--- src/rtl/od_serial_tx.sv ---
// od_serial_tx: open-drain serial transmitter for a wired net.
//
// The pad is wired (strong0, highz1) with an external pull1 keeper, so the
// block can only pull the net low or let go of it. Each frame is a START bit
// (net low), DATA_W payload bits MSB first, and a STOP bit (net released).
// Each bit lasts BIT_CYCLES clocks. Whenever the block lets go of the net, it
// reads the resolved value back. If the net is 0 at that point, another driver
// owns the net, so the frame is abandoned and arb_lost pulses.

module od_serial_tx #(
   parameter int DATA_W     = 8,
   parameter int BIT_CYCLES = 4
) (
   input  logic              clk,
   input  logic              rst,
   input  logic              tx_valid,
   output logic              tx_ready,
   input  logic [DATA_W-1:0] tx_data,
   output logic              drive_low,
   input  logic              net_i,
   output logic              busy,
   output logic              done,
   output logic              arb_lost
);

   // BIT_CYCLES is at least 2, so CNT_W is never 0.
   localparam int IDX_W = (DATA_W > 1) ? $clog2(DATA_W) : 1;
   localparam int CNT_W = $clog2(BIT_CYCLES);

   localparam logic [CNT_W-1:0] CNT_LAST = CNT_W'(BIT_CYCLES - 1);
   localparam logic [IDX_W-1:0] IDX_MSB  = IDX_W'(DATA_W - 1);

   typedef enum logic [1:0] {
      S_IDLE,
      S_START,
      S_DATA,
      S_STOP
   } state_e;

   state_e            state_q,     state_d;
   logic [DATA_W-1:0] shreg_q,     shreg_d;
   logic [IDX_W-1:0]  idx_q,       idx_d;
   logic [CNT_W-1:0]  cnt_q,       cnt_d;
   logic              drive_low_q, drive_low_d;
   logic              busy_q,      busy_d;
   logic              done_q,      done_d;
   logic              arb_lost_q,  arb_lost_d;

   logic accept;
   logic bit_end;
   logic cur_bit;
   logic lost;

   // A new word is taken only when the block is idle and nobody else holds the net low.
   assign tx_ready = (state_q == S_IDLE) && net_i && !rst;
   assign accept   = tx_valid && tx_ready;

   // The last clock of the current bit is also the arbitration sample point.
   assign bit_end  = (cnt_q == CNT_LAST);
   assign cur_bit  = shreg_q[DATA_W-1];

   // Only released bits (data 1, STOP) can be overruled by another driver.
   // Glitches earlier in a bit are ignored; only the last cycle counts.
   assign lost = bit_end && !net_i &&
                 (((state_q == S_DATA) && cur_bit) || (state_q == S_STOP));

   // Next-state and next-output logic; outputs are computed for the state being entered.
   always_comb begin
      // NOTE: every *_d gets a default here, so no path leaves a value unassigned
      // and no latch is inferred.
      state_d     = state_q;
      shreg_d     = shreg_q;
      idx_d       = idx_q;
      cnt_d       = cnt_q;
      drive_low_d = drive_low_q;
      busy_d      = busy_q;
      done_d      = 1'b0;
      arb_lost_d  = 1'b0;

      unique case (state_q)
         S_IDLE: begin
            if (accept) begin
               state_d     = S_START;
               shreg_d     = tx_data;
               idx_d       = IDX_MSB;
               cnt_d       = '0;
               drive_low_d = 1'b1;
               busy_d      = 1'b1;
            end
         end

         S_START: begin
            if (bit_end) begin
               state_d     = S_DATA;
               idx_d       = IDX_MSB;
               cnt_d       = '0;
               drive_low_d = ~cur_bit;
            end else begin
               cnt_d = cnt_q + 1'b1;
            end
         end

         S_DATA: begin
            if (lost) begin
               state_d     = S_IDLE;
               shreg_d     = '0;
               idx_d       = '0;
               cnt_d       = '0;
               drive_low_d = 1'b0;
               busy_d      = 1'b0;
               arb_lost_d  = 1'b1;
            end else if (bit_end) begin
               cnt_d = '0;
               if (idx_q == '0) begin
                  state_d     = S_STOP;
                  drive_low_d = 1'b0;
               end else begin
                  idx_d       = idx_q - 1'b1;
                  shreg_d     = shreg_q << 1;
                  drive_low_d = ~shreg_d[DATA_W-1];
               end
            end else begin
               cnt_d = cnt_q + 1'b1;
            end
         end

         S_STOP: begin
            if (lost) begin
               state_d     = S_IDLE;
               shreg_d     = '0;
               idx_d       = '0;
               cnt_d       = '0;
               drive_low_d = 1'b0;
               busy_d      = 1'b0;
               arb_lost_d  = 1'b1;
            end else if (bit_end) begin
               state_d     = S_IDLE;
               shreg_d     = '0;
               idx_d       = '0;
               cnt_d       = '0;
               drive_low_d = 1'b0;
               busy_d      = 1'b0;
               done_d      = 1'b1;
            end else begin
               cnt_d = cnt_q + 1'b1;
            end
         end

         default: begin
            state_d     = S_IDLE;
            drive_low_d = 1'b0;
            busy_d      = 1'b0;
         end
      endcase
   end

   // State register with synchronous reset; reset wins over any frame in flight.
   always_ff @(posedge clk) begin
      // NOTE: sequential state uses non-blocking assignments only, so every flop
      // samples the values from before the edge.
      if (rst) begin
         state_q     <= S_IDLE;
         // NOTE: the shift register is a few flops rather than a memory, and it is
         // cleared explicitly so a frame that was interrupted leaves no residue.
         shreg_q     <= '0;
         idx_q       <= '0;
         cnt_q       <= '0;
         drive_low_q <= 1'b0;
         busy_q      <= 1'b0;
         done_q      <= 1'b0;
         arb_lost_q  <= 1'b0;
      end else begin
         state_q     <= state_d;
         shreg_q     <= shreg_d;
         idx_q       <= idx_d;
         cnt_q       <= cnt_d;
         drive_low_q <= drive_low_d;
         busy_q      <= busy_d;
         done_q      <= done_d;
         arb_lost_q  <= arb_lost_d;
      end
   end

   assign drive_low = drive_low_q;
   assign busy      = busy_q;
   assign done      = done_q;
   assign arb_lost  = arb_lost_q;

endmodule

--- config.mk ---
export PLATFORM = ihp-sg13g2
export DESIGN_NAME = od_serial_tx
export DESIGN_NICKNAME = d
export VERILOG_FILES = /design/src/rtl/od_serial_tx.sv
export SDC_FILE = /design/constraint.sdc
export NUM_CORES = 1
export LEC_CHECK = 0
export ABC_AREA = 1
export BUFFER_PORTS_ARGS = -buffer_cell sg13g2_buf_2
export CAP_MARGIN = 30
export CELL_PAD_IN_SITES_DETAIL_PLACEMENT = 2
export CELL_PAD_IN_SITES_GLOBAL_PLACEMENT = 2
export CORE_UTILIZATION = 32
export DETAILED_ROUTE_END_ITERATION = 10
export GPL_TIMING_DRIVEN = 0
export PLACE_DENSITY_LB_ADDON = 0.12
export SLEW_MARGIN = 20
export SYNTH_ARGS = -nofsm -noshare
export SYNTH_HDL_FRONTEND = slang
export SYNTH_SLANG_ARGS = --single-unit
--- constraint.sdc ---
create_clock -name clk -period 1.05 [get_ports clk]
set_input_delay 0.21 -clock clk [delete_from_list [all_inputs] [get_ports clk]]
set_output_delay 0.21 -clock clk [all_outputs]
set_load 0.01 [all_outputs]
# Yosys cells after proc, flatten, opt, wreduce, memory -nomap -nowiden
# Cells that the tools add are included.
[word_totals] in_bits=12 word_cells=84 out_inout_bits=5 reg_bits=19
[op_classes] eq_ne=11 mux=39 reduce_logical=20 add_sub_neg=2 n_bitwise=4
[op_table] operator="2-to-1 mux 8 bit" count=6
[op_table] operator="one-hot mux 8 bit (3 select lines)" count=1
[op_table] operator="2-to-1 mux 3 bit" count=7
[op_table] operator="2-to-1 mux 2 bit" count=10
[op_table] operator="AND reduction 5 bit" count=3
[op_table] operator="one-hot mux 3 bit (4 select lines)" count=1
[op_table] operator="2-to-1 mux 1 bit" count=10
[op_table] operator="inequality test 3 bit (second input constant)" count=3
[op_table] operator="one-hot mux 2 bit (4 select lines)" count=1
[op_table] operator="AND reduction 4 bit" count=2
[op_table] operator="equality test 2 bit (second input constant)" count=3
[op_table] operator="logical AND 1 bit" count=6
[op_table] operator="inequality test 2 bit (second input constant)" count=3
[op_table] operator="one-hot mux 2 bit (3 select lines)" count=1
[op_table] operator="inverter 1 bit" count=4
[op_table] operator="one-hot mux 1 bit (4 select lines)" count=1
[op_table] operator="OR reduction 2 bit" count=2
[op_table] operator="logical NOT 3 bit" count=1
[op_table] operator="inequality test 3 x 2 -> 1 bit (second input constant)" count=1
[op_table] operator="one-hot mux 1 bit (3 select lines)" count=1
[op_table] operator="nonzero test 3 bit" count=1
[op_table] operator="OR reduction 3 bit" count=1
[op_table] operator="subtractor 3 x 1 -> 3 bit (second input constant)" count=1
[op_table] operator="adder 2 x 1 -> 2 bit (second input constant)" count=1
[op_table] operator="other kinds (4)" count=5

# Depth between registers and ports, before layout
# Gate-level depths: netlist (run 1).
[depth] word_depth=6 mapped_depth=10

# Worst setup path before layout (run 1)
# OpenSTA, ideal clock, no wires.
[synth_timing] path_kind="register to register" from="reg state_q[1]" to="reg shreg_q[4]" setup_ns=0.119 path_slack_ns=0.010 path_stages_with_launch=9 arrival_ns=0.921 required_time_ns=0.931 path_cell_list="dfrbpq_1 -> inv_4 -> nor2_2 -> nand3_1 -> nand2_2 -> buf_8 -> nand2b_2 -> nand2_1 -> nor2_2"
[synth_between] elab_chain_cells=6 word_cells_on_any_way=18
[synth_rtl] item="from (decl)" line="40" text="state_e state_q, state_d;"
[synth_rtl] item="from (signal assigned)" line="173" text="state_q <= state_d;"
[synth_rtl] item="equality test 2 bit or logical NOT 2 bit (tied branches)" line="65, 80, 55"
[synth_rtl] item="logical AND 1 bit (on tied branches)" line="65, 55"
[synth_rtl] item="logical OR 1 bit or logical AND 1 bit (tied branches)" line="65, 55"
[synth_rtl] item="logical AND 1 bit (on tied branches)" line="64, 56"
[synth_rtl] item="inequality test 3 bit (no line) (tied with other cells)"
[synth_rtl] item="AND reduction 5 bit (no line) or one-hot mux 8 bit (3 select lines) (tied branches)"
[synth_rtl] item="to (signal assigned)" line="174" text="shreg_q <= shreg_d;"
[synth_rtl] item="to (decl)" line="41" text="logic [DATA_W-1:0] shreg_q, shreg_d;"
# Parallel ways exist; a longest one is shown, timed or not.
# A chain may end at the register's enable or synchronous reset.

# Worst setup path in the final report (run 1)
[layout_timing] from="reg state_q[1]" to="reg idx_q[1]"
[layout_between] elab_chain_cells=6 word_cells_on_any_way=19
[layout_rtl] item="equality test 2 bit or logical NOT 2 bit (tied branches)" line="65, 80, 55"
[layout_rtl] item="logical AND 1 bit (on tied branches)" line="65, 55"
[layout_rtl] item="logical OR 1 bit or logical AND 1 bit (tied branches)" line="65, 55"
[layout_rtl] item="logical AND 1 bit (on tied branches)" line="64, 56"
[layout_rtl] item="inequality test 3 bit (no line) (tied with other cells)"
[layout_rtl] item="AND reduction 5 bit (no line) or one-hot mux 3 bit (4 select lines) (tied branches)"
[layout_rtl] item="to (signal assigned)" line="175" text="idx_q <= idx_d;"
[layout_rtl] item="to (decl)" line="42" text="logic [IDX_W-1:0] idx_q, idx_d;"
# Parallel ways exist; a longest one is shown, timed or not.

==> run metrics, run 1 <==
total detailed-routing wirelength=approximately 5.4 mm; Avg Vias per Cell=5.433; num ports=17; Metal4 wire length=between 100 and 150 um; synthesized area per cell=about 14 um^2; Clock H-tree levels=2; post-layout minimum cycle time=approximately 1.2 ns; fin crit share=1.098; CTS Hold Buffers Added=0; slowest CP cell=dfrbpq_2; Leak=roughly 210 nW; main flop type after synthesis=dfrbpq_1; Num CTS Buffers=5; GRT overflow=0; post-synthesis cell count=150; CP bufs+invs=1; core area=approximately 6000 um^2; Sink Count=19; initial antenna violation count=0; Iteration-0 DRC Markers=between 40 and 50; die area=13150 um^2; Final setup viols=10; worst reg2reg path depth=8; Metal3 WL=roughly 2.0 mm; Initial Util=0.3391; status=finished with violations; Crit. End Element=flop; hpwl dp=3.386 mm; DR DRC count=0; most common cell in the synthesized netlist=nand2_1; Final Skew=approximately 0.012 ns; critical path's top delay family=simple AND/OR/NAND/NOR gates; max-fanout violation count=0; post-synth cell types=21; post-synth top area share=0.4584; post-route ant nets=0; crit path kind=flop to flop; final hold viol count=0; area leader, netlist=dfrbpq_1; Well Taps=0; clock-pin slew on the worst setup and hold paths=around 0.05 ns; share of cells above drive strength 1=0.2946; Metal2 WL=~3.3 mm; Hold Path Class=input pin to flop; Critical Path Max Stage Delay=~0.24 ns; CTS root buf=buf_4; routed len/inst=24.27 um; clock insertion delay at the later pin of the skew report=~0.2 ns; Seq/Total Area, Yosys=0.4584; largest net degree at the start of global routing=9; Die W=~110 um; RSZ-0062 raised after global routing=yes; drt first pass iters=4; Slew HR=0.9132; final net count=about 240; Worst IR Drop VDD=between 5 and 6 mV; final slew viol count=0; Die H=about 110 um; hold endpoint=arb_lost$_SDFF_PP0_; WP data required=between 1 and 1.5 ns; power density cells=around 890 nW/um^2; cell repeated most along the worst path=nand2_1; Post-Syn Area=between 2000 and 2500 um^2; flip-flop and latch count after synthesis=19; max_cap viols=0; pre-CTS setup slack=-0.5745 ns; total power=about 2.5 mW; Hold WS=about 0.20 ns; Antenna Cells=0; fmax=867.0 MHz; crit path DAT=1.21 ns; Hold Crit Start=rst; Cell Chain, Critical Path=nor2b_2 > nand2_2 > nand3_1 > buf_2 > nand2_1 > nand2_1 > nand2_1 > nor2_1; RR Startpoint=state_q[1]$_SDFFE_PP0P_; R2R setup slack=-0.10 ns; overall routing resource usage=0.05565; CTS tree=done; top cells by area, synth=dfrbpq_1 (46%), nand2_1 (9.3%), nor2_1 (7.1%), nand3_1 (5.8%), a21oi_1 (4.9%); Layout Area Growth over Synthesis=37.09%; failing checks=setup timing; via count=roughly 1200; Critical R2R Capture=idx_q[1]$_SDFFE_PP0P_; worst-path maximum fanout=5; synth cell count leaders=nand2_1 (26), nor2_1 (20), dfrbpq_1 (19), inv_1 (17), nand3_1 (13); Worst-Margin Slew=0.2175 ns; placement row count=20; first-pass GRT wire length=between 7 and 8 mm; I/O Buffers=16; Hold Path Depth=2; setup ws final=-0.1033 ns; Yosys warning count=1; number of global-route vias before repair=around 1300; Longest Clk Path Bufs=2; gpl congestion=roughly 0.45; Layout fillers=between 400 and 500; Worst setup SP type=flop
==> worst max path at each step <==
stage               slack (ns)                 endpoint  cells past startpoint                     from
floorplan                 0.01  shreg_q[4]$_SDFFE_PP0P_                      8  state_q[1]$_SDFFE_PP0P_
global placement         -0.26  shreg_q[4]$_SDFFE_PP0P_                      8  state_q[1]$_SDFFE_PP0P_
detailed placement       -0.57  shreg_q[3]$_SDFFE_PP0P_                      9  state_q[1]$_SDFFE_PP0P_
CTS                      -0.01  shreg_q[5]$_SDFFE_PP0P_                      9  state_q[1]$_SDFFE_PP0P_
global route             -0.21    idx_q[1]$_SDFFE_PP0P_                      8  state_q[1]$_SDFFE_PP0P_
finish                   -0.10    idx_q[1]$_SDFFE_PP0P_                      8  state_q[1]$_SDFFE_PP0P_
==> layer usage <==
metal   track usage  up-vias  share of wire
Metal5            0        -              0
Metal4            0        0          0.023
Metal3      0.08216       21           0.37
Metal2       0.1484      571           0.61
Metal1            -      625              -
==> report_power, final <==
| group | internal (mW) | switching, mW |
|---|---|---|
| Sequential | 1.19 | 0.0858 |
| Clock | 0.179 | 0.196 |
| Combinational | 0.356 | 0.459 |
| Total | 1.73 | 0.740 |
==> area by class of cell <==
class                   instances  area [um^2]  area share
repair buffers                 50        475.4      0.1708
flip-flops and latches         19        936.2      0.3364
inverters                      18        105.2     0.03781
multi-input cells             108         1003      0.3605
plain buffers                   4        47.17     0.01695
clock inverters                 1        5.443    0.001956
tie cells                      19        137.9     0.04954
clock buffers                   5        72.58     0.02608
==> through the flow <==
stage	TNS, ns	cell area, um^2	cells	utilization
floorplan	0	2161	168	-
global placement	-2.373	2306	184	0.3852
detailed placement	-4.592	2342	189	0.3912
CTS	-0.03719	2685	216	0.4485
global route	-1.339	2783	224	0.4648
finish	-0.2595	2783	224	0.4648
==> placed cells by master (no fill, tap or decap), drive strengths merged <==
cell type,count
buf,59
nand2,29
nor2,28
tiehi,19
inv,19
dfrbpq,19
nand3,13
a21oi,11
o21ai,10
nand2b,8
nor3,3
nor2b,2
and2,1
nand3b,1
a21o,1
nor4,1
==> cell families (layout without fill, tap and decap cells) <==
family / after synthesis / in the layout / synth area share
flip-flops: 19 / 19 / 0.4584
AND/OR/NAND/NOR: 86 / 86 / 0.3646
other: 1 / 19 / 0.003575
buffers and inverters: 22 / 78 / 0.07328
AO/OA/AOI/OAI: 22 / 22 / 0.1001
==> what timing repair did <==
action / 4_1_cts / 5_1_grt
resized for setup: 23 / 11
setup buffers: 22 / 13
endpoints found under the hold margin: 0 / 0
pin swaps: 7 / 6
setup endpoints to repair: 16 / 17
==> flip-flops by register name, indices dropped and copies added (netlist names) <==
register and count:
arb_lost 1, busy 1, cnt_q 2, done 1
drive_low 1, idx_q 3, shreg_q 8, state_q 2
Note: power is estimated with default switching activity, not from simulation.
==> run 2, diff against run 1 <==
--- a/config.mk
+++ b/config.mk
@@ -7,7 +7,7 @@
 export LEC_CHECK = 0
 export ABC_AREA = 1
 export BUFFER_PORTS_ARGS = -buffer_cell sg13g2_buf_2
-export CAP_MARGIN = 30
+export CAP_MARGIN = 10
 export CELL_PAD_IN_SITES_DETAIL_PLACEMENT = 2
 export CELL_PAD_IN_SITES_GLOBAL_PLACEMENT = 2
 export CORE_UTILIZATION = 32
@@ -18,3 +18,4 @@
 export SYNTH_ARGS = -nofsm -noshare
 export SYNTH_HDL_FRONTEND = slang
 export SYNTH_SLANG_ARGS = --single-unit
+export TNS_END_PERCENT = 20
==> constraint.sdc (replaced) <==
create_clock -name clk -period 1.05 [get_ports clk]
set_input_delay 0.0525 -clock clk [delete_from_list [all_inputs] [get_ports clk]]
set_output_delay 0.0525 -clock clk [all_outputs]
set_load 0.01 [all_outputs]
==> run 2 against run 1 <==
The run still ends with setup timing unresolved. Design area barely moved. Utilization hardly changed. Largest power group unchanged. Highest routed layer is now Metal5. Critical endpoint is now shreg_q[4]$_SDFFE_PP0P_. Combinational power is essentially flat. Largest cell class unchanged.
==> run metrics, run 2 (synthesis gave the netlist of run 1 again) <==
placement row count=20 (unchanged); overall routing resource usage=0.05670 (+0.001043); largest net degree at the start of global routing=9 (unchanged); hold endpoint=arb_lost$_SDFF_PP0_; most frequent cells in the layout=buf_1 (24), buf_2 (22), tiehi (19); max-fanout violation count=0 (unchanged); max_cap viols=0 (unchanged); Avg Vias per Cell=5.338 (-1.8%); Clock H-tree levels=2 (unchanged); routed len/inst=23.32 um (-3.9%); Hold Path Class=input pin to flop; Die W=114.7 um (unchanged); initial antenna violation count=0 (unchanged); Crit. End Element=flop; gpl congestion=0.4544 (unchanged); DR DRC count=0 (unchanged); post-route ant nets=0 (unchanged); die area=13150 um^2 (unchanged); CTS tree=done; pre-CTS setup slack=-0.5745 ns (unchanged); final slew viol count=0 (unchanged); Critical Path Max Stage Delay=0.21 ns (-0.03 ns); fmax=919.7 MHz (+6.1%); slowest CP cell=dfrbpq_2; most flop-heavy register=shreg_q; Layout Area Growth over Synthesis=37.18% (about the same); RSZ-0062 raised after global routing=yes; Final setup viols=12 (+2); Final Skew=0.01142 ns (-0.0005148 ns); Longest Clk Path Bufs=2 (unchanged); CTS root buf=buf_4; number of global-route vias before repair=1262 (+0.56%); GRT overflow=0 (unchanged); clock insertion delay at the later pin of the skew report=0.20 ns (about the same); Hold Crit Start=rst; hpwl dp=3.386 mm (unchanged); clock-pin slew on the worst setup and hold paths=0.05 ns (about the same); num ports=17 (unchanged); Slew HR=0.9147 (+0.001508); CP bufs+invs=4 (+3); worst reg2reg path depth=10 (+2); Num CTS Buffers=5 (unchanged); setup ws final=-0.03729 ns (+0.06606 ns); final core occ=0.4652 (about the same); Sink Count=19 (unchanged); Critical R2R Capture=shreg_q[4]$_SDFFE_PP0P_; failing checks=setup timing; Iteration-0 DRC Markers=36 (-25%); Hold Path Depth=2 (unchanged); drt first pass iters=4 (unchanged); WP data required=1.13 ns (+0.02 ns); Antenna Cells=0 (unchanged); TNS Setup=-0.3019 ns (-0.04241 ns); R2R setup slack=-0.04 ns (+0.07 ns); power density cells=882.3 nW/um^2 (-0.43%); total detailed-routing wirelength=5.177 mm (-4.8%); crit path kind=flop to flop; crit path DAT=1.17 ns (-0.04 ns); critical path's top delay family=simple AND/OR/NAND/NOR gates; fin crit share=1.036 (-0.06291); I/O Buffers=16 (unchanged); Largest register FFs=8 (unchanged); RR Startpoint=state_q[0]$_SDFFE_PP0P_; core area=5988 um^2 (unchanged); Critical Path Stages=10 (+2); post-layout minimum cycle time=1.087 ns (-0.06605 ns); share of cells above drive strength 1=0.3063 (+0.01166); Worst setup SP type=flop; via count=1185 (-2.6%); Well Taps=0 (unchanged); biggest regs=shreg_q (8), idx_q (3); status=finished with violations; Leak=208.2 nW (+0.43%); final net count=235 (-0.84%); Die H=114.7 um (unchanged); worst-path maximum fanout=8 (+3); Worst IR Drop VDD=7.842 mV (+42%); Hold WS=0.03673 ns (-0.1603 ns); Initial Util=0.3391 (unchanged); final hold viol count=0 (unchanged); Worst-Margin Slew=0.2138 ns (-0.003781 ns); most common cell after layout, fill and taps aside=buf_1; Cell Chain, Critical Path=buf_1 > nor2_2 > buf_8 > nand3_1 > nand2_2 > buf_8 > buf_16 > nand2b_2 > nand2_2 > nor2_2; first-pass GRT wire length=8.071 mm (+1.4%)
## run 2: worst reg2reg max path, stage by stage (launching register included)
cell	delay, ns
dfrbpq_2	0.21
buf_1	0.08
nor2_2	0.09
buf_8	0.09
nand3_1	0.15
nand2_2	0.09
buf_8	0.09
buf_16	0.07
nand2b_2	0.04
nand2_2	0.03
nor2_2	0.03
## run 2: through the flow
stage                     area (um^2)  instances  power, mW
after floorplan                  2161        168      1.665
after global placement           2306        184      1.807
after detailed placement         2342        189      1.851
after CTS                        2693        217      2.337
after global routing             2785        222      2.593
final                            2785        222      2.457
## run 2: routing by layer
layer   up-vias  routed length (um)  part of all wire  GRT usage
Metal1      614                   -                 -          -
Metal2      551                3167              0.61     0.1525
Metal5        -                   5           0.00097          0
Metal4        2                  39            0.0075          0
Metal3       18                1965              0.38    0.08272
## run 2: worst max path at each step
stage | startpoint | to | slack (ns)
4_1_cts | state_q[1]$_SDFFE_PP0P_ | state_q[0]$_SDFFE_PP0P_ | -0.01
3_5_place_dp | state_q[1]$_SDFFE_PP0P_ | shreg_q[3]$_SDFFE_PP0P_ | -0.57
2_1_floorplan | state_q[1]$_SDFFE_PP0P_ | shreg_q[4]$_SDFFE_PP0P_ | 0.01
5_1_grt | state_q[0]$_SDFFE_PP0P_ | idx_q[0]$_SDFFE_PP0P_ | -0.14
6_report | state_q[0]$_SDFFE_PP0P_ | shreg_q[4]$_SDFFE_PP0P_ | -0.04
3_3_place_gp | state_q[1]$_SDFFE_PP0P_ | shreg_q[4]$_SDFFE_PP0P_ | -0.26
## run 2: what timing repair did
action,CTS,global route
setup endpoints to repair,16,15
setup buffers,23,10
gates resized for setup,22,13
pin swaps,8,9
hold buffers,0,0
## run 2: final cells by class
| type | count | area (um^2) |
|---|---|---|
| clock inverters | 1 | 5.443 |
| fillers | 416 | 3202 |
| inverters | 18 | 105.2 |
| repair buffers | 48 | 480.8 |
| plain buffers | 4 | 47.17 |
| tie cells | 19 | 137.9 |
| flip-flops and latches | 19 | 936.2 |
| multi-input cells | 108 | 999.7 |
| clock buffers | 5 | 72.58 |
## run 2: power by group
| part | switching, mW | internal, mW |
|---|---|---|
| Clock | 0.191 | 0.178 |
| Sequential | 0.0794 | 1.19 |
| Combinational | 0.453 | 0.365 |
==> run 3, diff against run 2 <==
==> constraint.sdc (replaced) <==
create_clock -name clk -period 1.05 [get_ports clk]
set_input_delay 0.105 -clock clk [delete_from_list [all_inputs] [get_ports clk]]
set_output_delay 0.105 -clock clk [all_outputs]
set_load 0.01 [all_outputs]
==> run 3 against run 2 <==
Largest cell class unchanged. Hold slack gained 0.057 ns. Highest routed layer is now Metal4. First-iteration DRC count grew 28%. Largest power group unchanged. Via count grew 1.8%. Critical path type unchanged. Clock skew grew 0.0018 ns. Maximum frequency shrank 1.3%. Critical path depth is the same. Total power grew 0.72%. Final cell count shrank 0.45%. The run still ends with setup timing unresolved.
==> run metrics, run 3 (synthesis gave the netlist of run 1 again) <==
CTS tree=done; hpwl dp=3.386 mm (unchanged); fin cells=221 (-0.45%); Hold WS=0.09345 ns (+0.05672 ns); Final Skew=0.01318 ns (+0.001768 ns); Largest register FFs=8 (unchanged); post-route ant nets=0 (unchanged); core area=5988 um^2 (unchanged); routed len/inst=24.51 um (+5.1%); num ports=17 (unchanged); WP data required=1.13 ns (about the same); Clock H-tree levels=2 (unchanged); Slew HR=0.9169 (+0.002133); Layout fillers=426 (+2.4%); die area=13150 um^2 (unchanged); fin crit share=1.049 (+0.01320); Well Taps=0 (unchanged); Crit. End Element=flop; crit path kind=flop to flop; first-pass GRT wire length=8.049 mm (-0.27%); post-layout minimum cycle time=1.101 ns (+0.01386 ns); GRT overflow=0 (unchanged); clock-pin slew on the worst setup and hold paths=0.05 ns (about the same); Metal3 WL=2.012 mm (+2.4%); cell area after placement=2342 um^2 (unchanged); Die H=114.7 um (unchanged); Worst setup SP type=flop; number of global-route vias before repair=1259 (-0.24%); Leak=206.0 nW (-1.0%); setup ws final=-0.05115 ns (-0.01386 ns); worst reg2reg path depth=10 (unchanged); Sink Count=19 (unchanged); Worst IR Drop VDD=6.306 mV (-20%); most flop-heavy register=shreg_q; Critical R2R Capture=shreg_q[6]$_SDFFE_PP0P_; Longest Clk Path Bufs=2 (unchanged); DP Cell Count=189 (unchanged); max-fanout violation count=0 (unchanged); crit path launch=state_q[0]$_SDFFE_PP0P_; gpl congestion=0.4544 (unchanged); Worst Setup EP=shreg_q[6]$_SDFFE_PP0P_; DR DRC count=0 (unchanged); Metal4 wire length=280 um (+620%); Final setup viols=7 (-5); power density cells=888.1 nW/um^2 (+0.65%); Metal2 WL=3.124 mm (-1.4%); final slew viol count=0 (unchanged); R2R setup slack=-0.05 ns (about the same); worst-path maximum fanout=8 (unchanged); final net count=234 (-0.43%); Iteration-0 DRC Markers=46 (+28%); RR Startpoint=state_q[0]$_SDFFE_PP0P_; status=finished with violations; largest net degree at the start of global routing=9 (unchanged); Worst-Margin Slew=0.2084 ns (-0.005348 ns); total detailed-routing wirelength=5.417 mm (+4.6%); CTS root buf=buf_4; failing checks=setup timing; crit path DAT=1.18 ns (about the same); Layout Area Growth over Synthesis=37.27% (about the same); most frequent cells in the layout=buf_1 (23), buf_2 (22), tiehi (19); Avg Vias per Cell=5.457 (+2.2%); initial antenna violation count=0 (unchanged); drt first pass iters=4 (unchanged); Hold Path Class=input pin to flop; Die W=114.7 um (unchanged); TNS Setup=-0.1784 ns (+0.1235 ns); Num CTS Buffers=5 (unchanged); placement row count=20 (unchanged); clock insertion delay at the later pin of the skew report=0.20 ns (about the same); Initial Util=0.3391 (unchanged); max_cap viols=0 (unchanged); via count=1206 (+1.8%); overall routing resource usage=0.05646 (-0.0002406); RSZ-0062 raised after global routing=yes; I/O Buffers=16 (unchanged); share of cells above drive strength 1=0.3258 (+0.01949); Antenna Cells=0 (unchanged); pre-CTS setup slack=-0.5745 ns (unchanged); biggest regs=shreg_q (8), idx_q (3); final hold viol count=0 (unchanged); fmax=908.1 MHz (-1.3%); most common cell after layout, fill and taps aside=buf_1; design area=2787 um^2 (about the same)
run 3: area by class of cell:
cell class	count	area (um^2)	area share
clock buffers	5	72.58	0.02604
plain buffers	4	47.17	0.01693
inverters	18	108.9	0.03906
tie cells	19	137.9	0.04948
multi-input cells	108	1005	0.3607
repair buffers	47	473.6	0.1699
flip-flops and latches	19	936.2	0.3359
clock inverters	1	5.443	0.001953
run 3: power by group:
part           internal (mW)  switching [mW]  total [mW]
combinational          0.367           0.452       0.819
clock                  0.179           0.202       0.381
sequential              1.19          0.0844        1.28
total                   1.74           0.738        2.48
run 3: worst min path at each step:
stage	from	endpoint	slack [ns]	cells after the start
final	rst	arb_lost$_SDFF_PP0_	0.09	2
after global routing	rst	arb_lost$_SDFF_PP0_	0.09	2
after CTS	rst	arb_lost$_SDFF_PP0_	0.09	2
after detailed placement	shreg_q[0]$_SDFFE_PP0P_	shreg_q[0]$_SDFFE_PP0P_	0.29	2
after global placement	shreg_q[0]$_SDFFE_PP0P_	shreg_q[0]$_SDFFE_PP0P_	0.28	2
after floorplan	rst	busy$_SDFFE_PP0P_	0.16	1
run 3: critical path, cell delays in order, from the launching register on:
cell	delay [ns]
dfrbpq_2	0.22
nor2_2	0.11
and2_2	0.14
nand2_2	0.07
nand2b_2	0.06
nand2_2	0.07
buf_8	0.09
buf_16	0.07
nand2_2	0.04
nand2_2	0.06
nor2_2	0.05
run 3: timing repair:
item,CTS,global route
setup buffers,22,10
setup endpoints to repair,16,15
resized for setup,22,16
hold buffers,0,0
pin swaps,8,11
run 3: layer usage:
| layer | part of all wire | vias up | GRT usage |
|---|---|---|---|
| Metal1 | - | 616 | - |
| Metal2 | 0.58 | 562 | 0.1517 |
| Metal3 | 0.37 | 28 | 0.08244 |
| Metal4 | 0.052 | 0 | 0 |
| Metal5 | 0 | - | 0 |
run 3: stage by stage:
stage               power [mW]    util
CTS                      2.335  0.4485
floorplan                1.665       -
finish                   2.475  0.4655
global placement         1.807  0.3852
detailed placement       1.851  0.3912
global route             2.612  0.4655
